--- config.mk ---
export PLATFORM = asap7
export DESIGN_NAME = alu_issue_stage
export DESIGN_NICKNAME = d
export VERILOG_FILES = /design/src/rtl/alu_issue_pkg.sv /design/src/rtl/alu_result_fifo.sv /design/src/rtl/alu_issue_stage.sv
export SDC_FILE = /design/constraint.sdc
export NUM_CORES = 1
export LEC_CHECK = 0
export BUFFER_PORTS_ARGS = -buffer_cell BUFx2_ASAP7_75t_R
export CAP_MARGIN = 10
export CORE_AREA = 3 3 10.6 9.3
export CORNER = BC
export CTS_CLUSTER_DIAMETER = 10
export DETAILED_ROUTE_END_ITERATION = 10
export DIE_AREA = 0 0 13.6 12.3
export GPL_TIMING_DRIVEN = 0
export PLACE_DENSITY_LB_ADDON = 0.12
export SLEW_MARGIN = 40
export SYNTH_ARGS = -nofsm -noshare
export SYNTH_HDL_FRONTEND = slang
export SYNTH_SLANG_ARGS = --single-unit
export TNS_END_PERCENT = 100
--- constraint.sdc ---
# times in ps, capacitances in fF
create_clock -name clk -period 655 [get_ports clk]
set_input_delay 131 -clock clk [delete_from_list [all_inputs] [get_ports clk]]
set_output_delay 131 -clock clk [all_outputs]
set_load 0.5 [all_outputs]
--- src/rtl/alu_issue_pkg.sv ---
//------------------------------------------------------------------------------
// Module : alu_issue_pkg
// Brief  : Opcode encodings and result-entry field widths for the ALU issue stage.
// Rev    : 1.0
//------------------------------------------------------------------------------
`default_nettype none

package alu_issue_pkg;

    localparam int OP_W   = 3;
    localparam int FLAG_W = 3;  // carry, zero, err

    localparam logic [OP_W-1:0] OP_ADD = 3'd0;
    localparam logic [OP_W-1:0] OP_SUB = 3'd1;
    localparam logic [OP_W-1:0] OP_AND = 3'd2;
    localparam logic [OP_W-1:0] OP_OR  = 3'd3;
    localparam logic [OP_W-1:0] OP_XOR = 3'd4;
    localparam logic [OP_W-1:0] OP_GT  = 3'd5;

    // Entry layout, MSB first: {op, err, zero, carry, result}
    function automatic int entry_width(input int width);
        return width + FLAG_W + OP_W;
    endfunction

endpackage

`default_nettype wire

--- src/rtl/alu_result_fifo.sv ---
//------------------------------------------------------------------------------
// Module : alu_result_fifo
// Brief  : Generic synchronous circular-buffer FIFO with occupancy count.
// Rev    : 1.0
//------------------------------------------------------------------------------
`default_nettype none

module alu_result_fifo #(
    parameter int DATA_W = 10,
    parameter int DEPTH  = 2
) (
    input  wire logic                      clk,
    input  wire logic                      rst,
    input  wire logic                      i_push,
    input  wire logic [DATA_W-1:0]         i_wdata,
    input  wire logic                      i_pop,
    output logic      [DATA_W-1:0]         o_rdata,
    output logic      [$clog2(DEPTH):0]    o_count,
    output logic                           o_full,
    output logic                           o_empty
);

    localparam int              c_aw    = $clog2(DEPTH);
    localparam logic [c_aw:0]   c_depth = DEPTH[c_aw:0];

    logic [DATA_W-1:0] mem_q [DEPTH];
    logic [DATA_W-1:0] mem_d [DEPTH];
    logic [c_aw-1:0]   wr_ptr_q, wr_ptr_d;
    logic [c_aw-1:0]   rd_ptr_q, rd_ptr_d;
    logic [c_aw:0]     count_q, count_d;
    logic              w_do_push;
    logic              w_do_pop;

    assign o_full    = (count_q == c_depth);
    assign o_empty   = (count_q == '0);
    assign w_do_push = i_push & ~o_full;
    assign w_do_pop  = i_pop & ~o_empty;
    assign o_rdata   = mem_q[rd_ptr_q];
    assign o_count   = count_q;

    always_comb begin
        mem_d    = mem_q;
        wr_ptr_d = wr_ptr_q;
        rd_ptr_d = rd_ptr_q;
        count_d  = count_q;
        if (w_do_push) begin
            mem_d[wr_ptr_q] = i_wdata;
            wr_ptr_d        = wr_ptr_q + 1'b1;
        end
        if (w_do_pop) begin
            rd_ptr_d = rd_ptr_q + 1'b1;
        end
        case ({w_do_push, w_do_pop})
            2'b10:   count_d = count_q + 1'b1;
            2'b01:   count_d = count_q - 1'b1;
            default: count_d = count_q;
        endcase
    end

    // Storage is cleared on reset so the head never reads X.
    always_ff @(posedge clk) begin
        if (rst) begin
            mem_q    <= '{default: '0};
            wr_ptr_q <= '0;
            rd_ptr_q <= '0;
            count_q  <= '0;
        end else begin
            mem_q    <= mem_d;
            wr_ptr_q <= wr_ptr_d;
            rd_ptr_q <= rd_ptr_d;
            count_q  <= count_d;
        end
    end

endmodule

`default_nettype wire

--- src/rtl/alu_issue_stage.sv ---
//------------------------------------------------------------------------------
// Module : alu_issue_stage
// Brief  : Valid/ready issue stage evaluating ALU ops into a flagged result FIFO.
// Rev    : 1.0
//------------------------------------------------------------------------------
`default_nettype none

module alu_issue_stage
    import alu_issue_pkg::*;
#(
    parameter int WIDTH = 4,
    parameter int DEPTH = 2
) (
    input  wire logic                     clk,
    input  wire logic                     rst,
    input  wire logic                     in_valid,
    output logic                          in_ready,
    input  wire logic [2:0]               in_op,
    input  wire logic [WIDTH-1:0]         in_a,
    input  wire logic [WIDTH-1:0]         in_b,
    output logic                          out_valid,
    input  wire logic                     out_ready,
    output logic      [WIDTH-1:0]         out_result,
    output logic                          out_carry,
    output logic                          out_zero,
    output logic                          out_err,
    output logic      [2:0]               out_op,
    output logic      [$clog2(DEPTH):0]   count
);

    localparam int c_entry_w = entry_width(WIDTH);

    logic [WIDTH:0]         w_sum;
    logic [WIDTH-1:0]       w_res;
    logic                   w_carry;
    logic                   w_zero;
    logic                   w_err;
    logic                   w_push;
    logic                   w_pop;
    logic                   w_full;
    logic                   w_empty;
    logic [c_entry_w-1:0]   w_wdata;
    logic [c_entry_w-1:0]   w_head;

    always_comb begin
        w_sum   = {1'b0, in_a} + {1'b0, in_b};
        w_res   = '0;
        w_carry = 1'b0;
        w_err   = 1'b0;
        case (in_op)
            OP_ADD: begin
                w_res   = w_sum[WIDTH-1:0];
                w_carry = w_sum[WIDTH];
            end
            OP_SUB: begin
                w_res   = in_a - in_b;
                w_carry = (in_a < in_b);
            end
            OP_AND:  w_res = in_a & in_b;
            OP_OR:   w_res = in_a | in_b;
            OP_XOR:  w_res = in_a ^ in_b;
            OP_GT:   w_res = (in_a > in_b) ? '1 : '0;
            default: w_err = 1'b1;
        endcase
        w_zero = (w_res == '0);
    end

    // in_ready depends only on reset and registered occupancy, never on out_ready.
    assign in_ready  = ~rst & ~w_full;
    assign out_valid = ~w_empty;
    assign w_push    = in_valid & in_ready;
    assign w_pop     = out_valid & out_ready;
    assign w_wdata   = {in_op, w_err, w_zero, w_carry, w_res};

    alu_result_fifo #(
        .DATA_W (c_entry_w),
        .DEPTH  (DEPTH)
    ) u_fifo (
        .clk     (clk),
        .rst     (rst),
        .i_push  (w_push),
        .i_wdata (w_wdata),
        .i_pop   (w_pop),
        .o_rdata (w_head),
        .o_count (count),
        .o_full  (w_full),
        .o_empty (w_empty)
    );

    assign {out_op, out_err, out_zero, out_carry, out_result} = w_head;

endmodule

`default_nettype wire

== After elaboration in Yosys (flattened, before gate mapping) ==
Index checks and enable logic that the tools add are counted.

* $lt $le $gt $ge: 5
* Muxes and demuxes: 11
* $add $sub $neg: 6
* Bitwise operators: 13
* Reductions and logical operators: 6
* Equal/unequal tests: 8

{| class="wikitable"
|+ Operator list
! operator !! number
|-
| 10-bit 2-to-1 mux || 4
|-
| 4-bit case mux with 6 select lines || 1
|-
| 20-bit bitwise mux || 1
|-
| 10-bit demux with 1-bit select || 1
|-
| 3-bit by 2-bit equality test with 1-bit output (second input constant) || 2
|-
| 3-bit equality test (second input constant) || 2
|-
| 6-bit OR reduction || 1
|-
| 4-bit by 4-bit adder with 5-bit output || 1
|-
| 1-bit bitwise AND || 5
|-
| 4-bit bitwise AND || 1
|-
| 2-bit equality test (second input constant) || 2
|-
| 2-bit greater-or-equal comparator (second input constant) || 2
|-
| 4-bit greater-than comparator || 1
|-
| 4-bit zero test || 1
|-
| 4-bit < comparator || 1
|-
| 4-bit 2-to-1 mux || 1
|-
| 1-bit NOT with 2-bit output || 2
|-
| 4-bit bitwise OR || 1
|-
| 2-bit case mux with 2 select lines || 1
|-
| 4-bit subtractor || 1
|-
| 4-bit bitwise XOR || 1
|-
| 3-bit by 1-bit equality test with 1-bit output (second input constant) || 1
|-
| 3-bit zero test || 1
|-
| 1-bit NOT || 3
|-
| other kinds (10) || 11
|}

* Bits in registers: 24

== Depth between registers and ports, before layout ==
Gate-level depths: netlist of the first run.

* Depth after elaboration: 7
* Depth in mapped cells: 10
* Mapped depth without buffers: 10

== Cells and area by module ==
A second synthesis of the first run with hierarchy kept.

* Cells, all modules: 194
* Area, all modules: 23.620 sq um

{| class="wikitable"
|+ Modules (own cells, without submodules)
! module !! cells an instance !! area each (sq um) !! sequential area each (sq um) !! instances
|-
| alu_result_fifo || 128 || 16.577 || 6.998 || 1
|-
| alu_issue_stage || 66 || 7.042 || 0.000 || 1
|}

== Least setup slack after synthesis of the first run ==
No wires, ideal clock.

* Path type: input-to-reg
* Start point: input port in_b[0]
* End point: register u_fifo.mem_q[5] (netlist bit)
* Data arrival time: 323.7 ps
* Setup slack: 317.1 ps
* Required time: 640.8 ps
* Cell stages on the path: 9
* Library setup time: 14.2 ps
* Cell sequence: AND2x2 > FAx1 > FAx1 > OR2x2 > OA211x2 > AO21x1 > AO21x1 > OR4x1 > OAI21x1

* Word-level cells in the longest chain between the ends: 5
* Elaborated cells on any way between the ends: 10
* Classes of those cells: add/sub (2); order compare (1); mux (3); bitwise (3); reduce/logical (1)

{| class="wikitable"
|+ RTL lines
! what !! line !! source
|-
| start: declaration || alu_issue_stage.sv:20 || <nowiki>input wire logic [WIDTH-1:0] in_b,</nowiki>
|-
| 4-bit greater-than comparator || alu_issue_stage.sv:62 || <nowiki>OP_GT: w_res = (in_a > in_b) ? '1 : '0;</nowiki>
|-
| 4-bit 2-to-1 mux || alu_issue_stage.sv:62 ||
|-
| 4-bit case mux with 6 select lines (*) || alu_issue_stage.sv:50 || <nowiki>case (in_op)</nowiki>
|-
| 4-bit zero test (*) || alu_issue_stage.sv:65 || <nowiki>w_zero = (w_res == '0);</nowiki>
|-
| 20-bit bitwise mux (*) || alu_result_fifo.sv:47 || <nowiki>mem_d[wr_ptr_q] = i_wdata;</nowiki>
|-
| end signal: assignment || alu_result_fifo.sv:68 || <nowiki>mem_q <= mem_d;</nowiki>
|-
| end: declaration || alu_result_fifo.sv:26 || <nowiki>logic [DATA_W-1:0] mem_q [DEPTH];</nowiki>
|}

Every way passes the cells marked *; elsewhere a longest branch is shown, timed or not.
A chain may end at the register's enable or synchronous reset.

== Worst setup path after layout of the first run ==
* Start point: input port rst
* End point: output port in_ready

* Word-level cells in the longest chain between the ends: 2

{| class="wikitable"
|+ RTL lines
! what !! line !! source
|-
| start: declaration || alu_issue_stage.sv:15 || <nowiki>input wire logic rst,</nowiki>
|-
| 1-bit NOT || alu_issue_stage.sv:69 || <nowiki>assign in_ready = ~rst & ~w_full;</nowiki>
|-
| 1-bit bitwise AND || alu_issue_stage.sv:69 ||
|-
| end: declaration || alu_issue_stage.sv:17 || <nowiki>output logic in_ready,</nowiki>
|}

Every way passes these cells.

==> flow_summary.yaml, run 1 <==
hold_path:
  whs_path_depth: 2
  min_from: "u_fifo.mem_q[3]$_SDFFE_PP0P_"
  hp-class: "register to register"
  hold-path-endpoint: "u_fifo.mem_q[3]$_SDFFE_PP0P_"
sta:
  final.setup.worst_slack_ps: 313
  period_needed_ps: 342
  final.setup_skew_ps: 3.35
  whs_ps: 44.5
  finalSetupViolCount: 0
  maxSlewHeadroom_pct: 80.5
  rsz0062_at_grt: "no"
  final_hold_viol_count: 0
  tns_ps: 0
  clock.fmax_mhz: 2920
  slew_viol_final: 0
  worst_pin_slew_ps: 62.4
  period_share_pct: 52.2
synthesis:
  async_reset_ff_share_pct: 0
  yosysSeqAreaShare_pct: 28.7
  synth_cells: 206
  synth_area_leaders: "DFFHQNx1, NAND2x1, OA21x2, OA211x2, AO21x1"
  ys_ff_latch: 24
  syn_nets: 225
  synth_area_leader_cell: "DFFHQNx1"
  ys_warn_count: 1
  synthesis.area_sq_um: 24.4
  avgSynthCellArea_sq_um: 0.118
  yosys.cell_count.top_type: "INVx1"
  ys_types: 32
  synth.top_cell.area_share_pct: 28.7
  synthTopCellsByCount: "INVx1, NAND2x1, DFFHQNx1, OA21x2, AO21x1"
  synthFlopType: "DFFHQNx1"
setup_path:
  slowest_stage: "OA21x2"
  cp_slowest_stage_delay_ps: 18
  required_ps: 524
  cp.arrival_ps: 211
  path_max_fanout: 5
  cp-startpoint: "rst"
  path_class: "input port to primary output"
  ff2ff_path_depth: 7
  regToRegEndpoint: "u_fifo.mem_q[8]$_SDFFE_PP0P_"
  worstPathCellList: "BUFx2, INVx1, OA21x2, BUFx3, BUFx2"
  ff2ff_setup_slack_ps: 465
  critPathLaunchType: "input port"
  endpoint_kind: "primary output"
  regToRegStartpoint: "u_fifo.o_count[0]$_SDFFE_PP0P_"
  cp_common_cell: "BUFx2"
cells_and_area:
  drive_above_1_share_pct: 39.9
  ff_latch_area_sq_um: 7.00
  areaGrowthSynthToFinish_pct: 13.3
  final_design_area_no_fill_sq_um: 27.6
  antenna_cells: 0
  nFillCells: 264
  layout.nets: 254
  multiInputGateArea_sq_um: 14.8
  final_cells: 277
routing:
  route.detailed.drc: 0
  route.m4.wl_um: 59
  wl_per_cell_um: 1.88
  routed-wl-m3_um: 231
  dr.first_iter.drc_count: 70
  dr.pass1.iters: 3
  wirelength_um: 521
  postRouteAntennaNets: 0
  routed_via_density: 6.61
  dr_total_vias: 1831
  highest_layer: "M5"
  route.layer.m2.wl_um: 207
global_route:
  grt_pass1_vias: 1778
  grt_max_degree: 13
  grt_pass1_wl_um: 841
  track_usage_pct: 3.83
  grt_overflow_total: 0
die:
  die_h_um: 12.3
  io_pins: 29
  chipWidth_um: 13.6
  initial_utilization_pct: 54.3
  placementRows: 22
  dieArea_sq_um: 167
  core_area_sq_um: 44.9
placement:
  portBuffers: 24
  routabilityCongestion: 0.499
  dp_cells: 274
  placed_area_sq_um: 27.4
  hpwl_um: 427
  place_ws_ps: 285
pwr:
  power.density_mw_per_mm2: 4790
  ir_drop_v: 0.00128
  p_leak_nw: 17.7
job:
  max_cap_viol_count: 0
clock_network:
  clockBufferDepth: 2
  root_buffer: "BUFx2"
  clk_latency_ps: 36
  clkTransAtPathRegs_ps: 29
  cts.htree.levels: 1
  cts_setup_buffers: 0
  cts_made_buffers: 3
  cts.sinks: 24
  cts_tree: "built"
  post_cts_resized: 0
  hold_buffers: 0
status:
  status: "finished, final reports clean"
power by group:
| part | switching, mW | internal (mW) |
|---|---|---|
| registers | 0.00266 | 0.0593 |
| clock network | 0.0161 | 0.00631 |
| logic | 0.0231 | 0.0248 |
stage by stage:
step           power (mW)  utilization (%)
6_report            0.132             61.6
5_1_grt             0.137             61.6
4_1_cts             0.133             61.6
3_5_place_dp        0.112             61.1
3_3_place_gp        0.112             61.1
2_1_floorplan       0.101                -
metal layers:
metal	vias up	GRT usage [%]
M1	735	-
M2	992	8.30
M3	88	7.05
M4	16	2.35
M5	0	0.947
M6	0	0
M7	-	0
state kept, by name, indices dropped and copies added (netlist names):
name             flops
u_fifo.rd_ptr_q      1
u_fifo.wr_ptr_q      1
u_fifo.mem_q        20
u_fifo.o_count       2
cells in the final DEF (no fill, tap or decap), types with 2 or more instances in the layout:
master    instances
XOR2x2            4
DFFHQNx1         24
BUFx3             2
OA21x2           18
BUFx6f            3
BUFx2            35
INVx1            28
OA211x2          15
AND2x2            7
NOR2x1            5
OR4x1             2
OAI21x1           4
OR3x1             9
FAx1              4
AO21x1           16
MAJx2             3
AND4x1            2
NAND2x1          27
AND3x1            9
AOI21x1           2
AOI211x1          2
AO22x1            2
critical path, delay by kind of cell:
kind	cells	cell delay, ps
AOI/OAI and AO/OA	1	18
buffers and inverters	4	60
worst max path at each step:
stage,endpoint,slack (ps),cells after the start
global placement,u_fifo.mem_q[5]$_SDFFE_PP0P_,287,10
global route,in_ready,310,5
CTS,in_ready,313,5
detailed placement,u_fifo.mem_q[5]$_SDFFE_PP0P_,285,10
floorplan,u_fifo.mem_q[5]$_SDFFE_PP0P_,317,9
finish,in_ready,313,5
area by class of cell:
type	instances	share of cell area [%]
multi-input cells	139	53.5
repair buffers	24	6.33
plain buffers	14	4.75
flip-flops and latches	24	25.3
clock buffers	3	0.791
inverters	29	4.64
well taps	44	4.64
cell families after synthesis:
group                      after synthesis  share of synthesized area [%]
and+or+nand+nor                         66                           25.4
AOI/OAI and AO/OA                       61                           27.0
buffers and inverters                   43                           10.6
DFF                                     24                           28.7
adders and majority gates                7                           4.96
xor gates and xnor gates                 5                           3.29
Note: power is estimated with default switching activity, not from simulation.
==> run 2: changes to the inputs <==
Settings changed: ABC_AREA set to 1, CORE_AREA 3 3 10.6 9.3 to 3 3 11.1 9.7, DIE_AREA 0 0 13.6 12.3 to 0 0 14.1 12.7.
Clock period 655 ps to 295 ps, I/O delays scaled along.
==> flow_summary.yaml, run 2 <==
synthesis:
  yosys.cell_count.top_type: "NOR2x1"
  synthesis.area_sq_um: 26.2
  ys_types: 31
  synthTopCellsByCount: "NOR2x1, DFFHQNx1, INVx1, AO21x1, AOI21x1"
  syn_nets: 233
  ys_ff_latch: 24
  async_reset_ff_share_pct: 0
  yosysSeqAreaShare_pct: 26.7
  synth_area_leaders: "DFFHQNx1, NOR2x1, AOI21x1, AO21x1, NAND2x1"
  ys_warn_count: 1
  avgSynthCellArea_sq_um: 0.123
  synthFlopType: "DFFHQNx1"
  synth.top_cell.area_share_pct: 26.7
  synth_cells: 214
  synth_area_leader_cell: "DFFHQNx1"
pwr:
  p_leak_nw: 18.0
  power.density_mw_per_mm2: 11900
  finalPower_uw: 353
  ir_drop_v: 0.00298
global_route:
  grt_overflow_total: 0
  grt_pass1_vias: 1606
  track_usage_pct: 3.39
  grt_pass1_wl_um: 782
  grt_max_degree: 15
routing:
  route.detailed.drc: 0
  routed_via_density: 5.99
  dr_total_vias: 1726
  route.layer.m2.wl_um: 200
  wl_per_cell_um: 1.69
  dr.pass1.iters: 4
  wirelength_um: 486
  postRouteAntennaNets: 0
  routed-wl-m3_um: 203
  dr.first_iter.drc_count: 30
  route.m4.wl_um: 51
cells_and_area:
  final_design_area_no_fill_sq_um: 29.6
  largest_reg_flops: 20
  nFillCells: 287
  layout_commonest_cell: "BUFx2"
  drive_above_1_share_pct: 31.8
  antenna_cells: 0
  final_cell_mix: "BUFx2, NOR2x1, INVx1, DFFHQNx1, AO21x1"
  largest_register: "u_fifo.mem_q"
  layout.nets: 262
  areaGrowthSynthToFinish_pct: 12.9
placement:
  hpwl_um: 418
  routabilityCongestion: 0.532
  placed_area_sq_um: 29.3
  portBuffers: 24
sta:
  finalSetupViolCount: 0
  final.setup_skew_ps: 2.01
  period_share_pct: 87.1
  slew_viol_final: 0
  maxSlewHeadroom_pct: 83.5
  final_hold_viol_count: 0
  period_needed_ps: 257
  worst_pin_slew_ps: 52.8
  clock.fmax_mhz: 3890
  rsz0062_at_grt: "no"
  tns_ps: 0
clock_network:
  cts_tree: "built"
  cts.sinks: 24
  post_cts_resized: 0
  cts.htree.levels: 1
  clkTransAtPathRegs_ps: 30
  hold_buffers: 0
  cts_made_buffers: 3
  root_buffer: "BUFx2"
  cts_setup_buffers: 0
  clk_latency_ps: 37
  clockBufferDepth: 2
setup_path:
  path_class: "register to primary output"
  required_ps: 236
  critPathLaunchType: "register"
  endpoint_kind: "primary output"
  path_max_fanout: 10
  cp.arrival_ps: 198
die:
  io_pins: 29
  placementRows: 23
  dieArea_sq_um: 179
  chipWidth_um: 14.1
  initial_utilization_pct: 52.5
  die_h_um: 12.7
  core_area_sq_um: 50.0
job:
  max_cap_viol_count: 0
status:
  status: "finished, final reports clean"
hold_path:
  hp-class: "register to register"
## run 2: cell types whose count changed in the layout (fill, tap and decap cells not counted), sizes merged, moves of 4 or more
cell	previous run	this run
NOR2	5	33
AOI21	2	19
OA211	15	3
OA21	18	7
NAND2	27	18
OR3	9	0
AND3	10	4
NAND3	2	8
AO21	16	21
OAI22	1	5
## run 2: cells by family (layout without fill, tap and decap cells)
kind of cell / after synthesis / in the layout / synth area share, %
AND/OR/NAND/NOR: 76 / 76 / 30.7
adder cells (fa/ha/maj): 4 / 4 / 3.11
AO/OA/AOI/OAI: 63 / 63 / 25.8
XOR/XNOR: 5 / 5 / 3.17
flip-flops: 24 / 24 / 26.7
buffers and inverters: 42 / 70 / 10.5
## run 2: final cells by class
cell class              instances  area (sq um)  share of cell area (%)
plain buffers                  11          1.22                    4.14
multi-input cells             148          16.5                    55.7
flip-flops and latches         24          7.00                    23.6
well taps                      46          1.34                    4.53
clock inverters                 1        0.0729                   0.246
inverters                      31          1.52                    5.12
repair buffers                 24          1.75                    5.91
clock buffers                   3         0.219                   0.739
## run 2: stage by stage
| step | instances | hold slack, ps | utilization (%) | setup slack [ps] |
|---|---|---|---|---|
| 6_report | 288 | 37.9 | 59.3 | 38.0 |
| 3_3_place_gp | 284 | 36.1 | 58.7 | 28.8 |
| 2_1_floorplan | 214 | 35.1 | - | 61.0 |
| 5_1_grt | 288 | 39.2 | 59.3 | 28.3 |
| 4_1_cts | 288 | 37.6 | 59.3 | 35.4 |
| 3_5_place_dp | 284 | 35.8 | 58.7 | 28.8 |
## run 2: final timing paths
kind,from,end,slack (ps),cells past startpoint
worst max register to register,u_fifo.o_count[0]$_SDFFE_PP0P_,u_fifo.mem_q[19]$_SDFFE_PP0P_,109,8
worst min-delay path,u_fifo.mem_q[0]$_SDFFE_PP0P_,u_fifo.mem_q[0]$_SDFFE_PP0P_,38,1
worst max-delay path,u_fifo.rd_ptr_q$_SDFFE_PP0P_,out_op[1],38,4
worst min register to register,u_fifo.mem_q[0]$_SDFFE_PP0P_,u_fifo.mem_q[0]$_SDFFE_PP0P_,38,1
## run 2: metal layers
metal	global-route usage, %	part of all wire [%]	vias up
M7	0	0	-
M6	0	0	0
M5	1.47	6.4	0
M4	1.97	10	23
M3	5.75	42	62
M2	7.50	41	909
M1	-	-	732
## run 2: worst max-delay path, stage by stage, from the launching register on
cell and delay [ps]:
DFFHQNx1 57, INVx1 32, BUFx2 36, AO21x1 21
BUFx2 13
## run 2: power by group
group,internal (mW),switching (mW)
clock network,0.0159,0.0397
registers,0.140,0.0108
logic,0.0671,0.0801
==> run 3: changes to the inputs <==
Settings changed: BUFFER_PORTS_ARGS -buffer_cell BUFx2_ASAP7_75t_R to unset, CORE_AREA 3 3 11.1 9.7 to 3 3 10.9 9.5, DIE_AREA 0 0 14.1 12.7 to 0 0 13.9 12.5, DONT_BUFFER_PORTS set to 1.
==> flow_summary.yaml, run 3 (synthesis gave the netlist of run 2 again) <==
setup_path:
  required_ps: 236
  path_class: "register to primary output"
  ff2ff_setup_slack_ps: 112
  endpoint_kind: "primary output"
  critPathLaunchType: "register"
  cp.arrival_ps: 185
  path_max_fanout: 10
placement:
  dp_cells: 260
  place_ws_ps: 44.5
  hpwl_um: 415
  routabilityCongestion: 0.514
  portBuffers: 0
clock_network:
  cts.htree.levels: 1
  post_cts_resized: 0
  root_buffer: "BUFx2"
  clk_latency_ps: 36
  cts.sinks: 24
  clkTransAtPathRegs_ps: 31
  cts_setup_buffers: 0
  hold_buffers: 0
  clockBufferDepth: 2
  cts_made_buffers: 3
  cts_tree: "built"
global_route:
  track_usage_pct: 3.30
  top_usage_layer: "M2"
  grt_util_m4_pct: 1.42
  grtUsagem2_pct: 6.80
  grt_pass1_wl_um: 756
  grt_pass1_vias: 1616
  m3_usage_pct: 6.52
  grt_max_degree: 14
  grt_overflow_total: 0
cells_and_area:
  areaGrowthSynthToFinish_pct: 6.39
  drive_above_1_share_pct: 24.3
  largest_register: "u_fifo.mem_q"
  nFillCells: 287
  largest_reg_flops: 20
  layout.nets: 238
  final_cells: 264
  antenna_cells: 0
  layout_commonest_cell: "NOR2x1"
  final_cell_mix: "NOR2x1, INVx1, DFFHQNx1"
die:
  core_area_sq_um: 48.6
  io_pins: 29
  initial_utilization_pct: 53.9
  dieArea_sq_um: 174
  placementRows: 23
  die_h_um: 12.5
  chipWidth_um: 13.9
sta:
  rsz0062_at_grt: "no"
  finalSetupViolCount: 0
  maxSlewHeadroom_pct: 82.8
  worst_pin_slew_ps: 55.0
  period_share_pct: 82.6
  final.setup.worst_slack_ps: 51.3
  tns_ps: 0
  clock.fmax_mhz: 4100
  period_needed_ps: 244
  final_hold_viol_count: 0
  final.setup_skew_ps: 3.63
  slew_viol_final: 0
hold_path:
  hp-class: "input port to register"
pwr:
  p_leak_nw: 16.9
  power.density_mw_per_mm2: 12100
  ir_drop_v: 0.00394
routing:
  routed_via_density: 6.28
  postRouteAntennaNets: 0
  dr_total_vias: 1659
  route.detailed.drc: 0
  wirelength_um: 476
  wl_per_cell_um: 1.80
  dr.first_iter.drc_count: 28
  dr.pass1.iters: 2
status:
  status: "finished, final reports clean"
job:
  max_cap_viol_count: 0
## run 3: changes by cell type in the layout (fill, tap and decap cells not counted)
cell | before | now
BUFx2 | 29 | 5
INVx3 | 3 | 2
BUFx4f | 2 | 3
## run 3: metal layers
| metal | wire (um) | vias up | share of wire [%] |
|---|---|---|---|
| M1 | - | 685 | - |
| M2 | 176 | 888 | 37 |
| M3 | 223 | 69 | 47 |
| M4 | 50 | 17 | 11 |
| M5 | 25 | 0 | 5.3 |
| M6 | 0 | 0 | 0 |
| M7 | 0 | - | 0 |
## run 3: final cells by class
type                            count  area [sq um]  area share, %
Multi-Input combinational cell    148          16.5           59.1
Sequential cell                    24          7.00           25.1
Clock buffer                        4         0.335           1.20
Tap cell                           46          1.34           4.81
Buffer                             11          1.22           4.39
Inverter                           31          1.52           5.43
## run 3: where the power goes
group | total [mW] | internal [mW] | switching [mW] | leakage (nW)
Clock | 0.0594 | 0.0221 | 0.0373 | 0.217
Sequential | 0.150 | 0.140 | 0.0106 | 3.92
Combinational | 0.128 | 0.0542 | 0.0734 | 12.8
## run 3: metrics by stage
stage	util, %	hold slack (ps)	cell area [sq um]	total power, mW
2_1_floorplan	-	35.1	26.2	0.272
3_3_place_gp	56.7	35.9	27.6	0.283
3_5_place_dp	56.7	36.0	27.6	0.285
4_1_cts	57.4	24.9	27.9	0.340
5_1_grt	57.4	23.9	27.9	0.349
6_report	57.4	25.1	27.9	0.337
## run 3: final timing paths
| kind | end | start | cells after the start |
|---|---|---|---|
| max | out_result[1] | u_fifo.rd_ptr_q$_SDFFE_PP0P_ | 3 |
| min reg2reg | u_fifo.mem_q[1]$_SDFFE_PP0P_ | u_fifo.mem_q[1]$_SDFFE_PP0P_ | 1 |
| max reg2reg | u_fifo.mem_q[5]$_SDFFE_PP0P_ | u_fifo.o_count[0]$_SDFFE_PP0P_ | 8 |
| min | u_fifo.o_count[1]$_SDFFE_PP0P_ | rst | 3 |
## run 3: critical path: stages, from the launching register on
cell and delay [ps]:
DFFHQNx1 56, INVx1 33, BUFx2 36, AO21x1 21
